## src/rtl/fft_pkg.sv

```systemverilog
// Shared constants, FSM encoding and butterfly address arithmetic for the
// radix-2 DIT FFT stage sequencer.
package fft_pkg;

  localparam int LOG2N     = 5;
  localparam int N         = 1 << LOG2N;
  localparam int RD_LAT    = 1;
  localparam int BF_LAT    = 3;
  localparam int DLY_DEPTH = RD_LAT + BF_LAT;
  localparam int A_TAP     = BF_LAT - 1;

  typedef logic [LOG2N-1:0] addr_t;
  typedef logic [LOG2N-1:0] stage_t;
  typedef logic [LOG2N-2:0] bf_idx_t;
  typedef logic [LOG2N-2:0] tw_t;

  typedef enum logic [1:0] {
    ST_IDLE  = 2'd0,
    ST_ISSUE = 2'd1,
    ST_DRAIN = 2'd2,
    ST_DONE  = 2'd3
  } state_e;

  typedef struct packed {
    addr_t a;
    addr_t b;
    tw_t   tw;
  } bf_addr_t;

  // Operand pair and twiddle index for butterfly j of stage s.
  function automatic bf_addr_t bf_addr(input bf_idx_t j, input stage_t s);
    addr_t    jx;
    addr_t    mask;
    bf_addr_t r;
    jx   = addr_t'(j);
    mask = addr_t'((1 << s) - 1);
    r.a  = ((jx >> s) << (s + 1)) | (jx & mask);
    r.b  = r.a + addr_t'(1 << s);
    r.tw = tw_t'((jx & mask) << (LOG2N - 1 - s));
    return r;
  endfunction

endpackage

```

## src/rtl/fft_stage_ctrl_if.sv

```systemverilog
// Control/address bundle between the FFT sequencer and its host, sample RAM
// and butterfly unit. FFT_CTRL_STALL_EN adds the issue stall input.
interface fft_stage_ctrl_if;
  import fft_pkg::*;

  logic    start;
`ifdef FFT_CTRL_STALL_EN
  logic    stall;
`endif
  logic    busy;
  logic    done;
  stage_t  stage;
  logic    rd_en_b;
  addr_t   rd_addr_b;
  tw_t     twiddle_num;
  logic    rd_en_a;
  addr_t   rd_addr_a;
  logic    wr_en;
  addr_t   wr_addr_a;
  addr_t   wr_addr_b;

  modport ctrl (
`ifdef FFT_CTRL_STALL_EN
    input  stall,
`endif
    input  start,
    output busy, done, stage,
    output rd_en_b, rd_addr_b, twiddle_num,
    output rd_en_a, rd_addr_a,
    output wr_en, wr_addr_a, wr_addr_b
  );

  modport host (
`ifdef FFT_CTRL_STALL_EN
    output stall,
`endif
    output start,
    input  busy, done, stage,
    input  rd_en_b, rd_addr_b, twiddle_num,
    input  rd_en_a, rd_addr_a,
    input  wr_en, wr_addr_a, wr_addr_b
  );
endinterface

```

## src/rtl/fft_bf_delay.sv

```systemverilog
// Free-running {valid, a, b} shift line that mirrors the butterfly pipeline;
// taps give the A-operand read and the write-back, addresses zeroed when idle.
module fft_bf_delay #(
  parameter int AW    = 5,
  parameter int DEPTH = 4,
  parameter int A_TAP = 2
) (
  input  logic          clk,
  input  logic          rst,
  input  logic          in_valid_i,
  input  logic [AW-1:0] in_a_i,
  input  logic [AW-1:0] in_b_i,
  output logic          rd_valid_o,
  output logic [AW-1:0] rd_a_o,
  output logic          wr_valid_o,
  output logic [AW-1:0] wr_a_o,
  output logic [AW-1:0] wr_b_o,
  output logic          pending_o
);

  logic [DEPTH:1] valid_q;
  logic [AW-1:0]  a_q [1:DEPTH];
  logic [AW-1:0]  b_q [1:DEPTH];

  for (genvar gi = 1; gi <= DEPTH; gi++) begin : g_stage
    if (gi == 1) begin : g_head
      always_ff @(posedge clk) begin
        if (rst) begin
          valid_q[gi] <= 1'b0;
          a_q[gi]     <= '0;
          b_q[gi]     <= '0;
        end else begin
          valid_q[gi] <= in_valid_i;
          a_q[gi]     <= in_a_i;
          b_q[gi]     <= in_b_i;
        end
      end
    end else begin : g_tail
      always_ff @(posedge clk) begin
        if (rst) begin
          valid_q[gi] <= 1'b0;
          a_q[gi]     <= '0;
          b_q[gi]     <= '0;
        end else begin
          valid_q[gi] <= valid_q[gi-1];
          a_q[gi]     <= a_q[gi-1];
          b_q[gi]     <= b_q[gi-1];
        end
      end
    end
  end

  assign rd_valid_o = valid_q[A_TAP];
  assign rd_a_o     = valid_q[A_TAP] ? a_q[A_TAP] : '0;
  assign wr_valid_o = valid_q[DEPTH];
  assign wr_a_o     = valid_q[DEPTH] ? a_q[DEPTH] : '0;
  assign wr_b_o     = valid_q[DEPTH] ? b_q[DEPTH] : '0;

  // The last slot is retiring this cycle, so it does not hold the line busy.
  assign pending_o  = in_valid_i | (|valid_q[DEPTH-1:1]);

endmodule

```

## src/rtl/fft_stage_ctrl.sv

```systemverilog
// In-place radix-2 DIT FFT stage/butterfly sequencer.
// Optional FFT_CTRL_STALL_EN adds a stall input that pauses issue in ISSUE.
module fft_stage_ctrl
  import fft_pkg::*;
(
  input  logic           clk,
  input  logic           rst,
  fft_stage_ctrl_if.ctrl bus
);

  state_e   state_q, state_d;
  bf_idx_t  j_q, j_d;
  stage_t   s_q, s_d;
  logic     stall_w;
  logic     issue_w;
  logic     pending_w;
  bf_addr_t bf_w;

`ifdef FFT_CTRL_STALL_EN
  assign stall_w = bus.stall;
`else
  assign stall_w = 1'b0;
`endif

  assign issue_w = (state_q == ST_ISSUE) && !stall_w;
  assign bf_w    = bf_addr(j_q, s_q);

  always_ff @(posedge clk) begin
    if (rst) begin
      state_q <= ST_IDLE;
      j_q     <= '0;
      s_q     <= '0;
    end else begin
      state_q <= state_d;
      j_q     <= j_d;
      s_q     <= s_d;
    end
  end

  always_comb begin
    state_d = state_q;
    j_d     = j_q;
    s_d     = s_q;
    unique case (state_q)
      ST_IDLE: begin
        if (bus.start) begin
          state_d = ST_ISSUE;
          j_d     = '0;
          s_d     = '0;
        end
      end
      ST_ISSUE: begin
        if (issue_w) begin
          if (j_q == bf_idx_t'(N/2 - 1)) begin
            state_d = ST_DRAIN;
            j_d     = '0;
          end else begin
            j_d = j_q + 1'b1;
          end
        end
      end
      ST_DRAIN: begin
        if (!pending_w) begin
          if (s_q == stage_t'(LOG2N - 1)) begin
            state_d = ST_DONE;
          end else begin
            state_d = ST_ISSUE;
            s_d     = s_q + 1'b1;
          end
        end
      end
      ST_DONE: state_d = ST_IDLE;
      default: state_d = ST_IDLE;
    endcase
  end

  always_comb begin
    bus.busy        = (state_q == ST_ISSUE) || (state_q == ST_DRAIN);
    bus.done        = (state_q == ST_DONE);
    bus.stage       = s_q;
    bus.rd_en_b     = issue_w;
    bus.rd_addr_b   = issue_w ? bf_w.b  : '0;
    bus.twiddle_num = issue_w ? bf_w.tw : '0;
  end

  fft_bf_delay #(
    .AW    (LOG2N),
    .DEPTH (DLY_DEPTH),
    .A_TAP (A_TAP)
  ) u_delay (
    .clk        (clk),
    .rst        (rst),
    .in_valid_i (issue_w),
    .in_a_i     (bf_w.a),
    .in_b_i     (bf_w.b),
    .rd_valid_o (bus.rd_en_a),
    .rd_a_o     (bus.rd_addr_a),
    .wr_valid_o (bus.wr_en),
    .wr_a_o     (bus.wr_addr_a),
    .wr_b_o     (bus.wr_addr_b),
    .pending_o  (pending_w)
  );

endmodule

```

## src/flat_wrapper.sv

```systemverilog
// flat-port wrapper written by rule: the top's interface ports become plain ports
module fft_stage_ctrl_flat import fft_pkg::*;
  (clk, rst, bus_start, bus_busy, bus_done, bus_stage, bus_rd_en_b, bus_rd_addr_b, bus_twiddle_num, bus_rd_en_a, bus_rd_addr_a, bus_wr_en, bus_wr_addr_a, bus_wr_addr_b);
  fft_stage_ctrl_if bus_i ();
  input  logic clk;
  input  logic rst;
  input wire logic [$bits(bus_i.start)-1:0] bus_start;
  output wire logic [$bits(bus_i.busy)-1:0] bus_busy;
  output wire logic [$bits(bus_i.done)-1:0] bus_done;
  output wire logic [$bits(bus_i.stage)-1:0] bus_stage;
  output wire logic [$bits(bus_i.rd_en_b)-1:0] bus_rd_en_b;
  output wire logic [$bits(bus_i.rd_addr_b)-1:0] bus_rd_addr_b;
  output wire logic [$bits(bus_i.twiddle_num)-1:0] bus_twiddle_num;
  output wire logic [$bits(bus_i.rd_en_a)-1:0] bus_rd_en_a;
  output wire logic [$bits(bus_i.rd_addr_a)-1:0] bus_rd_addr_a;
  output wire logic [$bits(bus_i.wr_en)-1:0] bus_wr_en;
  output wire logic [$bits(bus_i.wr_addr_a)-1:0] bus_wr_addr_a;
  output wire logic [$bits(bus_i.wr_addr_b)-1:0] bus_wr_addr_b;
  assign bus_i.start = bus_start;
  assign bus_busy = bus_i.busy;
  assign bus_done = bus_i.done;
  assign bus_stage = bus_i.stage;
  assign bus_rd_en_b = bus_i.rd_en_b;
  assign bus_rd_addr_b = bus_i.rd_addr_b;
  assign bus_twiddle_num = bus_i.twiddle_num;
  assign bus_rd_en_a = bus_i.rd_en_a;
  assign bus_rd_addr_a = bus_i.rd_addr_a;
  assign bus_wr_en = bus_i.wr_en;
  assign bus_wr_addr_a = bus_i.wr_addr_a;
  assign bus_wr_addr_b = bus_i.wr_addr_b;
  fft_stage_ctrl u_core (.clk(clk), .rst(rst), .bus(bus_i));
endmodule
```

## config.mk

```make
export PLATFORM = ihp-sg13g2
export DESIGN_NAME = fft_stage_ctrl_flat
export DESIGN_NICKNAME = d
export VERILOG_FILES = /design/src/rtl/fft_pkg.sv /design/src/rtl/fft_stage_ctrl_if.sv /design/src/rtl/fft_bf_delay.sv /design/src/rtl/fft_stage_ctrl.sv /design/src/flat_wrapper.sv
export SDC_FILE = /design/constraint.sdc
export NUM_CORES = 1
export LEC_CHECK = 0
export ABC_AREA = 1
export BUFFER_PORTS_ARGS = -buffer_cell sg13g2_buf_2
export CAP_MARGIN = 0
export CORE_ASPECT_RATIO = 0.75
export CORE_UTILIZATION = 25
export CTS_BUF_LIST = sg13g2_buf_4
export DETAILED_ROUTE_END_ITERATION = 7
export PLACE_DENSITY = 0.42
export SKIP_LAST_GASP = 1
export SLEW_MARGIN = 20
export SYNTH_ARGS = -nofsm -noshare
export SYNTH_HDL_FRONTEND = slang
export SYNTH_SLANG_ARGS = --single-unit
```

## constraint.sdc

```tcl
create_clock -name clk -period 2.8 [get_ports clk]
set_input_delay 0.28 -clock clk [delete_from_list [all_inputs] [get_ports clk]]
set_output_delay 0.28 -clock clk [all_outputs]
set_load 0.02 [all_outputs]
```

==> results of run 1 <==
==> critical path, stage by stage (launching register included) <==
cell      delay [ns]
dfrbpq_1        0.24
buf_1           0.20
inv_2           0.07
buf_1           0.14
nor2_1          0.11
nor2b_1         0.15
nand2_1         0.08
nand2_2         0.06
nand2_2         0.06
nand2_2         0.04
nor2b_2         0.04
nor2b_1         0.07
buf_2           0.11
==> area by class of cell <==
type,count,area [um^2],share of cell area
Sequential cell,55,2690,0.500
Multi-Input combinational cell,173,1520,0.281
Timing Repair Buffer,47,406,0.0754
Tie cell,55,399,0.0740
Inverter,44,241,0.0448
Clock buffer,9,131,0.0242
Clock inverter,1,5.44,0.00101
==> registers in the layout, summed over array words and instances (netlist names) <==
register and count:
u_core.bus.stage 5, u_core.u_delay.rd_valid_o 1, u_core.state_q 2, u_core.j_q 4, u_core.u_delay.wr_valid_o 1, u_core.u_delay.a_q 20
u_core.u_delay.valid_q 2, u_core.u_delay.b_q 20
==> how the worst max path moves through the flow <==
stage                        start                 end  depth (start not counted)
6_report       u_core.bus.stage[0]    bus_rd_addr_b[2]                         12
3_5_place_dp   u_core.bus.stage[0]    bus_rd_addr_b[3]                         12
5_1_grt        u_core.bus.stage[0]    bus_rd_addr_b[3]                         12
3_3_place_gp   u_core.bus.stage[4]  bus_twiddle_num[3]                          8
2_1_floorplan  u_core.bus.stage[4]    bus_rd_addr_b[4]                         11
4_1_cts        u_core.bus.stage[0]    bus_rd_addr_b[3]                         12
==> report_power, final <==
group          internal, uW  switching [uW]
combinational          52.8            99.7
clock                   120             160
sequential             1110            12.8
total                  1280             273
==> layout by cell type, fill, tap and decap left out <==
cell | netlist | final
a21o_1 | 2 | 2
inv_2 | 1 | 1
mux2_1 | 1 | 1
nand2_1 | 39 | 39
buf_4 | 1 | 9
inv_1 | 43 | 44
nor2b_1 | 36 | 36
buf_2 | 0 | 36
nor2b_2 | 2 | 2
nor2_1 | 30 | 30
nand4_1 | 1 | 1
tiehi | 1 | 55
buf_1 | 6 | 11
a22oi_1 | 4 | 4
nor3_1 | 7 | 7
a221oi_1 | 1 | 1
nor2_2 | 4 | 4
dfrbpq_1 | 55 | 55
and3_1 | 3 | 3
nand3_1 | 10 | 10
o21ai_1 | 8 | 8
a21oi_1 | 17 | 17
nand2_2 | 8 | 8
==> stage by stage <==
| stage | instance area [um^2] | cells | setup WS (ns) |
|---|---|---|---|
| floorplan | 4910 | 334 | 1.46 |
| global placement | 5260 | 374 | 1.18 |
| detailed placement | 5260 | 374 | 1.19 |
| CTS | 5390 | 384 | 0.913 |
| global route | 5390 | 384 | 0.727 |
| finish | 5390 | 384 | 0.922 |
==> cells by family (layout without fill, tap and decap cells) <==
kind of cell           Yosys count  count (layout)
AND/OR/NAND/NOR                140             140
flip-flops                      55              55
buffers and inverters           51             101
AO/OA/AOI/OAI                   32              32
other                            1              55
multiplexers                     1               1
==> per-layer routing <==
metal / wire length, um / GRT usage / vias to the layer above
Metal5: 0 / 0 / -
Metal4: 44 / 0 / 0
Metal3: 3720 / 0.0679 / 14
Metal2: 3640 / 0.0781 / 747
Metal1: - / - / 1070
==> flow_summary_export.csv, run 1 <==
group,metric,value,unit
outcome,outcome,"finished, final reports clean",
drt,dr_total_vias,1831,
clocking,clk_latency,0.23,ns
power_and_ir_drop,ir_drop,2.93,mV
global_routing,grt_pass1_vias,1977,
power_and_ir_drop,power_density,288,mW/mm^2
synthesis,synth_area_leaders,"dfrbpq_1 (60%), nor2b_1 (7.2%), nand2_1 (6.3%)",
setup_path,crit_path_max_fanout,8,
synthesis,synthCells,280,
placement,gp_congestion,0.492,
setup_path,cp_data_arrival_time,1.60,ns
drt,antenna_left,0,
global_routing,grt-ovfl-total,0,
synthesis,yosysTopAreaCellShare,0.597,
layout,nets,388,
timing,slew_violations,0,
synthesis,synth_compound_area_frac,0.0687,
layout,drive_gt1_frac,0.156,
setup_path,r2r_slack,1.43,ns
synthesis,syn-cell-area,0.00452,mm^2
clocking,clk_pin_slew,0.05,ns
clocking,cts_buffer_depth,2,
flow_run,maxCapViolCount,0,
setup_path,r2r-start,"u_core.bus.stage[0]",
drt,via_per_inst,4.77,
timing,drv_fanout,0,
drt,drc_errors,0,
setup_path,critPathCaptureType,"output port",
global_routing,grt_pass1_wl,12000,um
die,n_tap_cell,0,
timing,worst_pin_slew,0.243,ns
clocking,cts_buffers,9,
timing,maxSlewHeadroom,0.903,
synthesis,avgSynthCellArea,16.1,um^2
die,fp.dieW,190,um
clocking,cts_setup_buffers,0,
drt,drt_first_pass_iters,4,
synthesis,synth.distinct_cells,22,
die,initial_core_util,0.258,
timing,fmax,533,MHz
drt,drt_iter0_markers,67,
die,die_area,0.0288,mm^2
setup_path,start_kind,"register",
synthesis,synth_common_cells,"dfrbpq_1 (55), inv_1 (43), nand2_1 (39)",
worst_hold_path,hold_path.class,"in2reg",
clocking,ctsResizeCount,0,
synthesis,synth_seq_area_share,0.597,
timing,finalSetupTns,0,ns
timing,skew,0.00464,ns
worst_hold_path,hp-start,"rst",
layout,diodes,0,
setup_path,reg2reg_to,"u_core.bus.stage[4]",
timing,post-route-min-period,1.88,ns
die,io_pins,37,
global_routing,grt_use_total,0.0364,
clocking,root_buffer,"buf_4",
die,row_count,30,
global_routing,grt_antenna_before_repair,0,
synthesis,ys_warn_count,5,
layout,utilization,0.308,
power_and_ir_drop,finalPower,1550,uW
drt,wire_per_inst,19.3,um
clocking,cts.sinks,55,
drt,wirelength,7400,um
synthesis,post_synth_xor_area_fraction,0,
global_routing,grt_max_degree,9,
placement,portBuffers,36,
clocking,cts_tree,"done",
timing,rsz0062_at_grt,"false",
power_and_ir_drop,leakage,0.770,uW
clocking,cts_max_level,3,
timing,post-route-period-util,0.671,
layout,n_fill_cell,1199,
worst_hold_path,holdPathStages,2,
die,die_h,151,um
clocking,hold_buffers,0,
die,design.core.area,0.0175,mm^2
timing,finalHoldViolCount,0,
setup_path,cp.required,2.52,ns
synthesis,ys_ff_latch,55,
synthesis,yosysMostFrequentCell,"dfrbpq_1",
timing,setup_viol,0,
synthesis,synthFlopType,"dfrbpq_1",
timing,whs,0.175,ns
synthesis,synth.mux.area_fraction,0.00402,
setup_path,rr_worst_depth,10,
worst_hold_path,hold-path-endpoint,"u_core.bus.stage[4]",
placement,dp_hpwl,5800,um
synthesis,synth_comb_area_leader,"simple AND/OR/NAND/NOR gates",
synthesis,synthSimpleGateAreaFrac,0.263,
synthesis,yosys.area.top_type,"dfrbpq_1",
layout,area_growth,19.4,%
setup_path,critPathKind,"reg2out",
No activity file was read; power rests on OpenSTA's default activity.
==> inputs of run 2 (changes only) <==
--- a/config.mk
+++ b/config.mk
@@ -5,14 +5,14 @@
 export SDC_FILE = /design/constraint.sdc
 export NUM_CORES = 1
 export LEC_CHECK = 0
-export ABC_AREA = 1
+export ABC_AREA = 0
 export BUFFER_PORTS_ARGS = -buffer_cell sg13g2_buf_2
 export CAP_MARGIN = 0
 export CORE_ASPECT_RATIO = 0.75
 export CORE_UTILIZATION = 25
 export CTS_BUF_LIST = sg13g2_buf_4
 export DETAILED_ROUTE_END_ITERATION = 7
-export PLACE_DENSITY = 0.42
+export PLACE_DENSITY = 0.43
 export SKIP_LAST_GASP = 1
 export SLEW_MARGIN = 20
 export SYNTH_ARGS = -nofsm -noshare
==> constraint.sdc (replaced) <==
create_clock -name clk -period 1.7 [get_ports clk]
set_input_delay 0.17 -clock clk [delete_from_list [all_inputs] [get_ports clk]]
set_output_delay 0.17 -clock clk [all_outputs]
set_load 0.02 [all_outputs]
==> run 2 against run 1 <==
Against the previous run: critical path depth shrank 7; hold slack worse by 0.054 ns; clock skew grew 0.00070 ns; sequential power up 59%; die area shrank 2.1%; sequential cell count stayed put; via count decreased by 11%; critical path type unchanged; critical endpoint is now bus_twiddle_num[0].
==> flow_summary_export.csv, run 2 <==
group,metric,value,unit
die,row_count,30,
layout,fin_area,0.00521,mm^2
global_routing,grt_pass1_wl,11400,um
setup_path,startpoint,"u_core.bus.stage[2]",
layout,area_growth,18.6,%
synthesis,synth_common_cells,"dfrbpq_1 (55), nor2b_1 (41), and2_1 (22)",
timing,fmax,672,MHz
worst_hold_path,hold_path.class,"in2reg",
timing,skew,0.00534,ns
die,io_pins,37,
layout,nets,339,
power_and_ir_drop,leakage,0.769,uW
clocking,cts_buffers,9,
placement,dp_hpwl,5440,um
global_routing,use_metal4,0,
global_routing,grt_util_metal3,0.0610,
die,n_tap_cell,0,
layout,n_fill_cell,1177,
global_routing,grt_pass1_vias,1738,
synthesis,synth_seq_area_share,0.613,
global_routing,busiest_layer,"Metal2",
drt,drt_first_pass_iters,4,
timing,post-route-min-period,1.49,ns
synthesis,synthCells,233,
clocking,hold_buffers,0,
timing,setup_viol,0,
setup_path,cp_data_arrival_time,1.32,ns
worst_hold_path,hp-start,"rst",
synthesis,avgSynthCellArea,18.9,um^2
clocking,cts_buffer_depth,2,
drt,via_per_inst,4.84,
setup_path,cp_slowest_stage_delay,0.22,ns
drt,antenna_left,0,
synthesis,synth.distinct_cells,29,
timing,post-route-period-util,0.875,
synthesis,ys_ff_latch,55,
clocking,cts_setup_buffers,0,
placement,portBuffers,36,
global_routing,metal2_usage,0.0902,
timing,worst_pin_slew,0.255,ns
die,die_h,150,um
synthesis,synthFlopType,"dfrbpq_1",
setup_path,cp.required,1.53,ns
die,die_area,0.0282,mm^2
setup_path,worstPathCellList,"buf_1, inv_1, nor3_2, and4_1, buf_2",
layout,drive_gt1_frac,0.155,
synthesis,yosysMostFrequentCell,"dfrbpq_1",
placement,dpl_cell_area,0.00508,mm^2
clocking,clk_pin_slew,0.05,ns
drt,wirelength,7150,um
synthesis,yosysTopAreaCellShare,0.613,
clocking,cts_tree,"done",
placement,gp_congestion,0.496,
timing,slew_violations,0,
die,fp.dieW,188,um
setup_path,critPathCaptureType,"output port",
clocking,clk_latency,0.24,ns
setup_path,start_kind,"register",
synthesis,yosys.area.top_type,"dfrbpq_1",
setup_path,crit_path_max_fanout,8,
global_routing,grt_antenna_before_repair,0,
drt,drt_iter0_markers,41,
synthesis,synth_area_leaders,"dfrbpq_1 (61%), nor2b_1 (8.5%), and2_1 (4.5%)",
setup_path,worst_path_max_delay_cell,"dfrbpq_1",
die,design.core.area,0.0173,mm^2
clocking,ctsResizeCount,0,
power_and_ir_drop,finalPower,2320,uW
timing,finalHoldViolCount,0,
global_routing,grt_max_degree,9,
layout,final_cell_mix,"dfrbpq_1 (55), tiehi (55), nor2b_1 (41)",
drt,drc_errors,0,
global_routing,grt_use_total,0.0369,
synthesis,ys_warn_count,5,
clocking,cts.sinks,55,
clocking,cts_max_level,3,
drt,wire_per_inst,21.3,um
power_and_ir_drop,power_density,446,mW/mm^2
timing,whs,0.121,ns
outcome,outcome,"finished, final reports clean",
setup_path,crit_family,"buffers and inverters",
die,initial_core_util,0.254,
synthesis,syn-cell-area,0.00439,mm^2
setup_path,critPathKind,"reg2out",
global_routing,grt-ovfl-total,0,
timing,rsz0062_at_grt,"false",
timing,maxSlewHeadroom,0.898,
clocking,root_buffer,"buf_4",
setup_path,path_buf_inv,3,
layout,diodes,0,
setup_path,r2r-start,"u_core.bus.stage[2]",
power_and_ir_drop,ir_drop,2.15,mV
timing,drv_fanout,0,
drt,dr_total_vias,1621,
timing,finalSetupTns,0,ns
flow_run,maxCapViolCount,0,
==> run 2: changes by cell type after synthesis, sizes merged, moves of 3 or more <==
cell	change
a21oi	-3
mux2	+3
inv	-37
nand3	-8
nand2	-35
nor4	+5
nor3	+3
nand2b	+3
nor2b	+3
nor2	-14
and2	+22
buf	+6
==> run 2: power by group <==
group | internal [uW] | total [uW] | switching [uW]
combinational | 28.1 | 83.5 | 55.4
clock | 197 | 466 | 268
sequential | 1770 | 1780 | 9.06
total | 1990 | 2320 | 332
==> run 2: area by class of cell <==
cell class	instances	area, um^2	area share
timing repair buffer	51	439	0.0842
multi-input combinational	157	1510	0.289
inverter	7	38.1	0.00731
clock inverter	1	5.44	0.00104
tie	55	399	0.0766
sequential	55	2690	0.517
clock buffer	9	131	0.0251
==> run 2: final timing paths <==
check                              end  slack, ns  depth (start not counted)
max                 bus_twiddle_num[0]       0.21                          5
min          u_core.u_delay.valid_q[1]       0.12                          2
max reg2reg        u_core.bus.stage[3]       0.55                          4
min reg2reg  u_core.u_delay.b_q[0][20]       0.26                          1
==> run 2: layer usage <==
metal	vias up	share of wire	wire length (um)
Metal5	-	0	0
Metal4	0	0.00028	2
Metal3	4	0.47	3330
Metal2	665	0.53	3820
Metal1	952	-	-
==> run 2: cell families (layout without fill, tap and decap cells) <==
kind of cell | after synthesis | after routing | share of synthesized area
flip-flops | 55 | 55 | 0.613
AO/OA/AOI/OAI | 27 | 27 | 0.0602
XOR/XNOR | 2 | 2 | 0.00661
AND/OR/NAND/NOR | 124 | 124 | 0.259
multiplexers | 4 | 4 | 0.0165
other | 1 | 55 | 0.00165
buffers and inverters | 20 | 68 | 0.0425
==> run 2: through the flow <==
step	std cells	util	setup WS, ns
after floorplan	287	-	0.656
after CTS	335	0.301	0.178
final	335	0.301	0.212
after global routing	335	0.301	0.0483
after detailed placement	325	0.293	0.458
after global placement	325	0.293	0.444
==> run 2: worst register-to-register path, delay by kind of cell, from the launching register on <==
kind | cells | stage delay [ns]
buffers and inverters | 2 | 0.34
AND/OR/NAND/NOR | 1 | 0.27
flip-flops | 1 | 0.22
multiplexers | 1 | 0.21
==> inputs of run 3 (changes only) <==
--- a/config.mk
+++ b/config.mk
@@ -12,7 +12,7 @@
 export CORE_UTILIZATION = 25
 export CTS_BUF_LIST = sg13g2_buf_4
 export DETAILED_ROUTE_END_ITERATION = 7
-export PLACE_DENSITY = 0.43
+export PLACE_DENSITY = 0.42
 export SKIP_LAST_GASP = 1
 export SLEW_MARGIN = 20
 export SYNTH_ARGS = -nofsm -noshare
==> constraint.sdc (replaced) <==
create_clock -name clk -period 1.8 [get_ports clk]
set_input_delay 0.18 -clock clk [delete_from_list [all_inputs] [get_ports clk]]
set_output_delay 0.18 -clock clk [all_outputs]
set_load 0.02 [all_outputs]
==> run 3 against run 2 <==
Against the previous run: setup slack gained 0.095 ns; clock-buffer cell count is the same; critical endpoint is now bus_twiddle_num[3]; routed wire length grew 0.46%; combinational power shrank 4.8%; utilization is essentially flat; clock power shrank 4.9%.
==> flow_summary_export.csv, run 3 (synthesis results as in run 2) <==
group,metric,value,unit
die,design.core.area,0.0173,mm^2
layout,drive_gt1_frac,0.149,
die,fp.dieW,188,um
global_routing,grt_antenna_before_repair,0,
drt,drc_errors,0,
power_and_ir_drop,clkPwrFrac,0.201,
timing,post-route-min-period,1.49,ns
power_and_ir_drop,comb_power_share,0.036,
drt,wirelength,7180,um
clocking,cts_buffers,9,
die,n_tap_cell,0,
drt,antenna_left,0,
clocking,cts_tree,"done",
placement,portBuffers,36,
layout,diodes,0,
timing,maxSlewHeadroom,0.901,
timing,post-route-period-util,0.830,
drt,metal4_length,145,um
setup_path,startpoint,"u_core.bus.stage[2]",
global_routing,grt_max_degree,9,
drt,dr_total_vias,1682,
clocking,hold_buffers,0,
placement,dp_slack,0.566,ns
clocking,cts.sinks,55,
die,die_area,0.0282,mm^2
timing,worst_pin_slew,0.249,ns
power_and_ir_drop,netSwitchingFraction,0.145,
flow_run,maxCapViolCount,0,
placement,gp_congestion,0.487,
setup_path,cp.required,1.62,ns
setup_path,cp_data_arrival_time,1.31,ns
setup_path,path_buf_inv,3,
power_and_ir_drop,ir_drop,4.38,mV
die,initial_core_util,0.254,
setup_path,r2r-start,"u_core.bus.stage[2]",
outcome,outcome,"finished, final reports clean",
setup_path,start_kind,"register",
global_routing,grt_pass1_vias,1761,
die,io_pins,37,
setup_path,crit_family,"buffers and inverters",
drt,wire_per_inst,21.4,um
layout,area_growth,18.5,%
setup_path,cp_slowest_stage_delay,0.24,ns
power_and_ir_drop,power_density,422,mW/mm^2
timing,setup_viol,0,
setup_path,r2r_slack,0.66,ns
drt,via_per_inst,5.02,
power_and_ir_drop,internal_power,1880,uW
setup_path,worst_path_max_delay_cell,"dfrbpq_1",
setup_path,critPathCaptureType,"output port",
setup_path,crit_path_max_fanout,7,
clocking,cts_setup_buffers,0,
setup_path,worstPathCellList,"buf_1, inv_1, nor3_2, a22oi_1, a21oi_1, buf_2",
drt,drt_first_pass_iters,4,
layout,nets,339,
drt,wl_metal3,3410,um
clocking,root_buffer,"buf_4",
timing,fmax,670,MHz
timing,setup_slack,0.307,ns
clocking,cts_buffer_depth,2,
placement,dp_hpwl,5470,um
drt,drt-metal2-wl,3630,um
clocking,ctsResizeCount,0,
timing,finalSetupTns,0,ns
global_routing,grt_use_total,0.0360,
timing,rsz0062_at_grt,"false",
drt,drt_iter0_markers,37,
layout,final_cell_mix,"dfrbpq_1 (55), tiehi (55), nor2b_1 (41)",
setup_path,critPathKind,"reg2out",
timing,drv_fanout,0,
timing,skew,0.00557,ns
clocking,clk_latency,0.23,ns
global_routing,grt_pass1_wl,11300,um
die,die_h,150,um
global_routing,grt-ovfl-total,0,
timing,finalHoldViolCount,0,
clocking,clk_pin_slew,0.05,ns
power_and_ir_drop,p_seq_frac,0.762,
clocking,cts_max_level,3,
layout,n_fill_cell,1182,
timing,slew_violations,0,
worst_hold_path,hp-start,"rst",
worst_hold_path,hold_path.class,"in2reg",
power_and_ir_drop,leakage,0.767,uW
die,row_count,30,
power_and_ir_drop,p_switching,318,uW
-- run 3: cell types whose count changed in the layout (fill, tap and decap cells not counted) --
cell	previous run	this run
buf_1	13	15
buf_2	38	36
-- run 3: layout make-up --
type                    count  area (um^2)  share of cell area
clock buffers               9          131              0.0251
clock inverters             1         5.44             0.00104
inverters                   7         38.1             0.00731
multi-input cells         157         1510               0.289
flip-flops and latches     55         2690               0.517
tie cells                  55          399              0.0766
repair buffers             51          435              0.0836
-- run 3: worst register-to-register path: stages, from the launching register on --
cell	delay, ns
dfrbpq_1	0.24
buf_1	0.18
inv_1	0.14
nor3_2	0.19
a21oi_1	0.10
nor4_1	0.14
-- run 3: power groups by stage --
stage | logic [uW] | registers (uW) | clock network (uW)
after floorplan | 58.6 | 1700 | 0
after global placement | 81.3 | 1700 | 0
after detailed placement | 79.8 | 1700 | 0
after CTS | 80.1 | 1680 | 472
after global routing | 90.8 | 1670 | 518
final | 79.5 | 1680 | 443
-- run 3: per-layer routing --
metal	part of all wire	global-route usage	up-vias
Metal5	0	0	-
Metal1	-	-	952
Metal4	0.020	0	0
Metal2	0.51	0.0839	704
Metal3	0.47	0.0628	26
-- run 3: worst paths after layout --
kind                                     to  depth (start not counted)
setup / recovery         bus_twiddle_num[3]                          6
hold / removal    u_core.u_delay.b_q[0][14]                          2
setup reg to reg   u_core.u_delay.b_q[0][9]                          5
hold reg to reg   u_core.u_delay.a_q[0][23]                          1
-- run 3: per-stage QoR --
| step | total power [uW] | instances | hold slack (ns) | utilization | area (um^2) |
|---|---|---|---|---|---|
| 2_1_floorplan | 1760 | 287 | 0.246 | - | 4790 |
| 3_3_place_gp | 1780 | 325 | 0.248 | 0.293 | 5070 |
| 3_5_place_dp | 1780 | 325 | 0.248 | 0.293 | 5070 |
| 4_1_cts | 2230 | 335 | 0.108 | 0.301 | 5210 |
| 5_1_grt | 2280 | 335 | 0.103 | 0.301 | 5210 |
| 6_report | 2200 | 335 | 0.120 | 0.301 | 5210 |
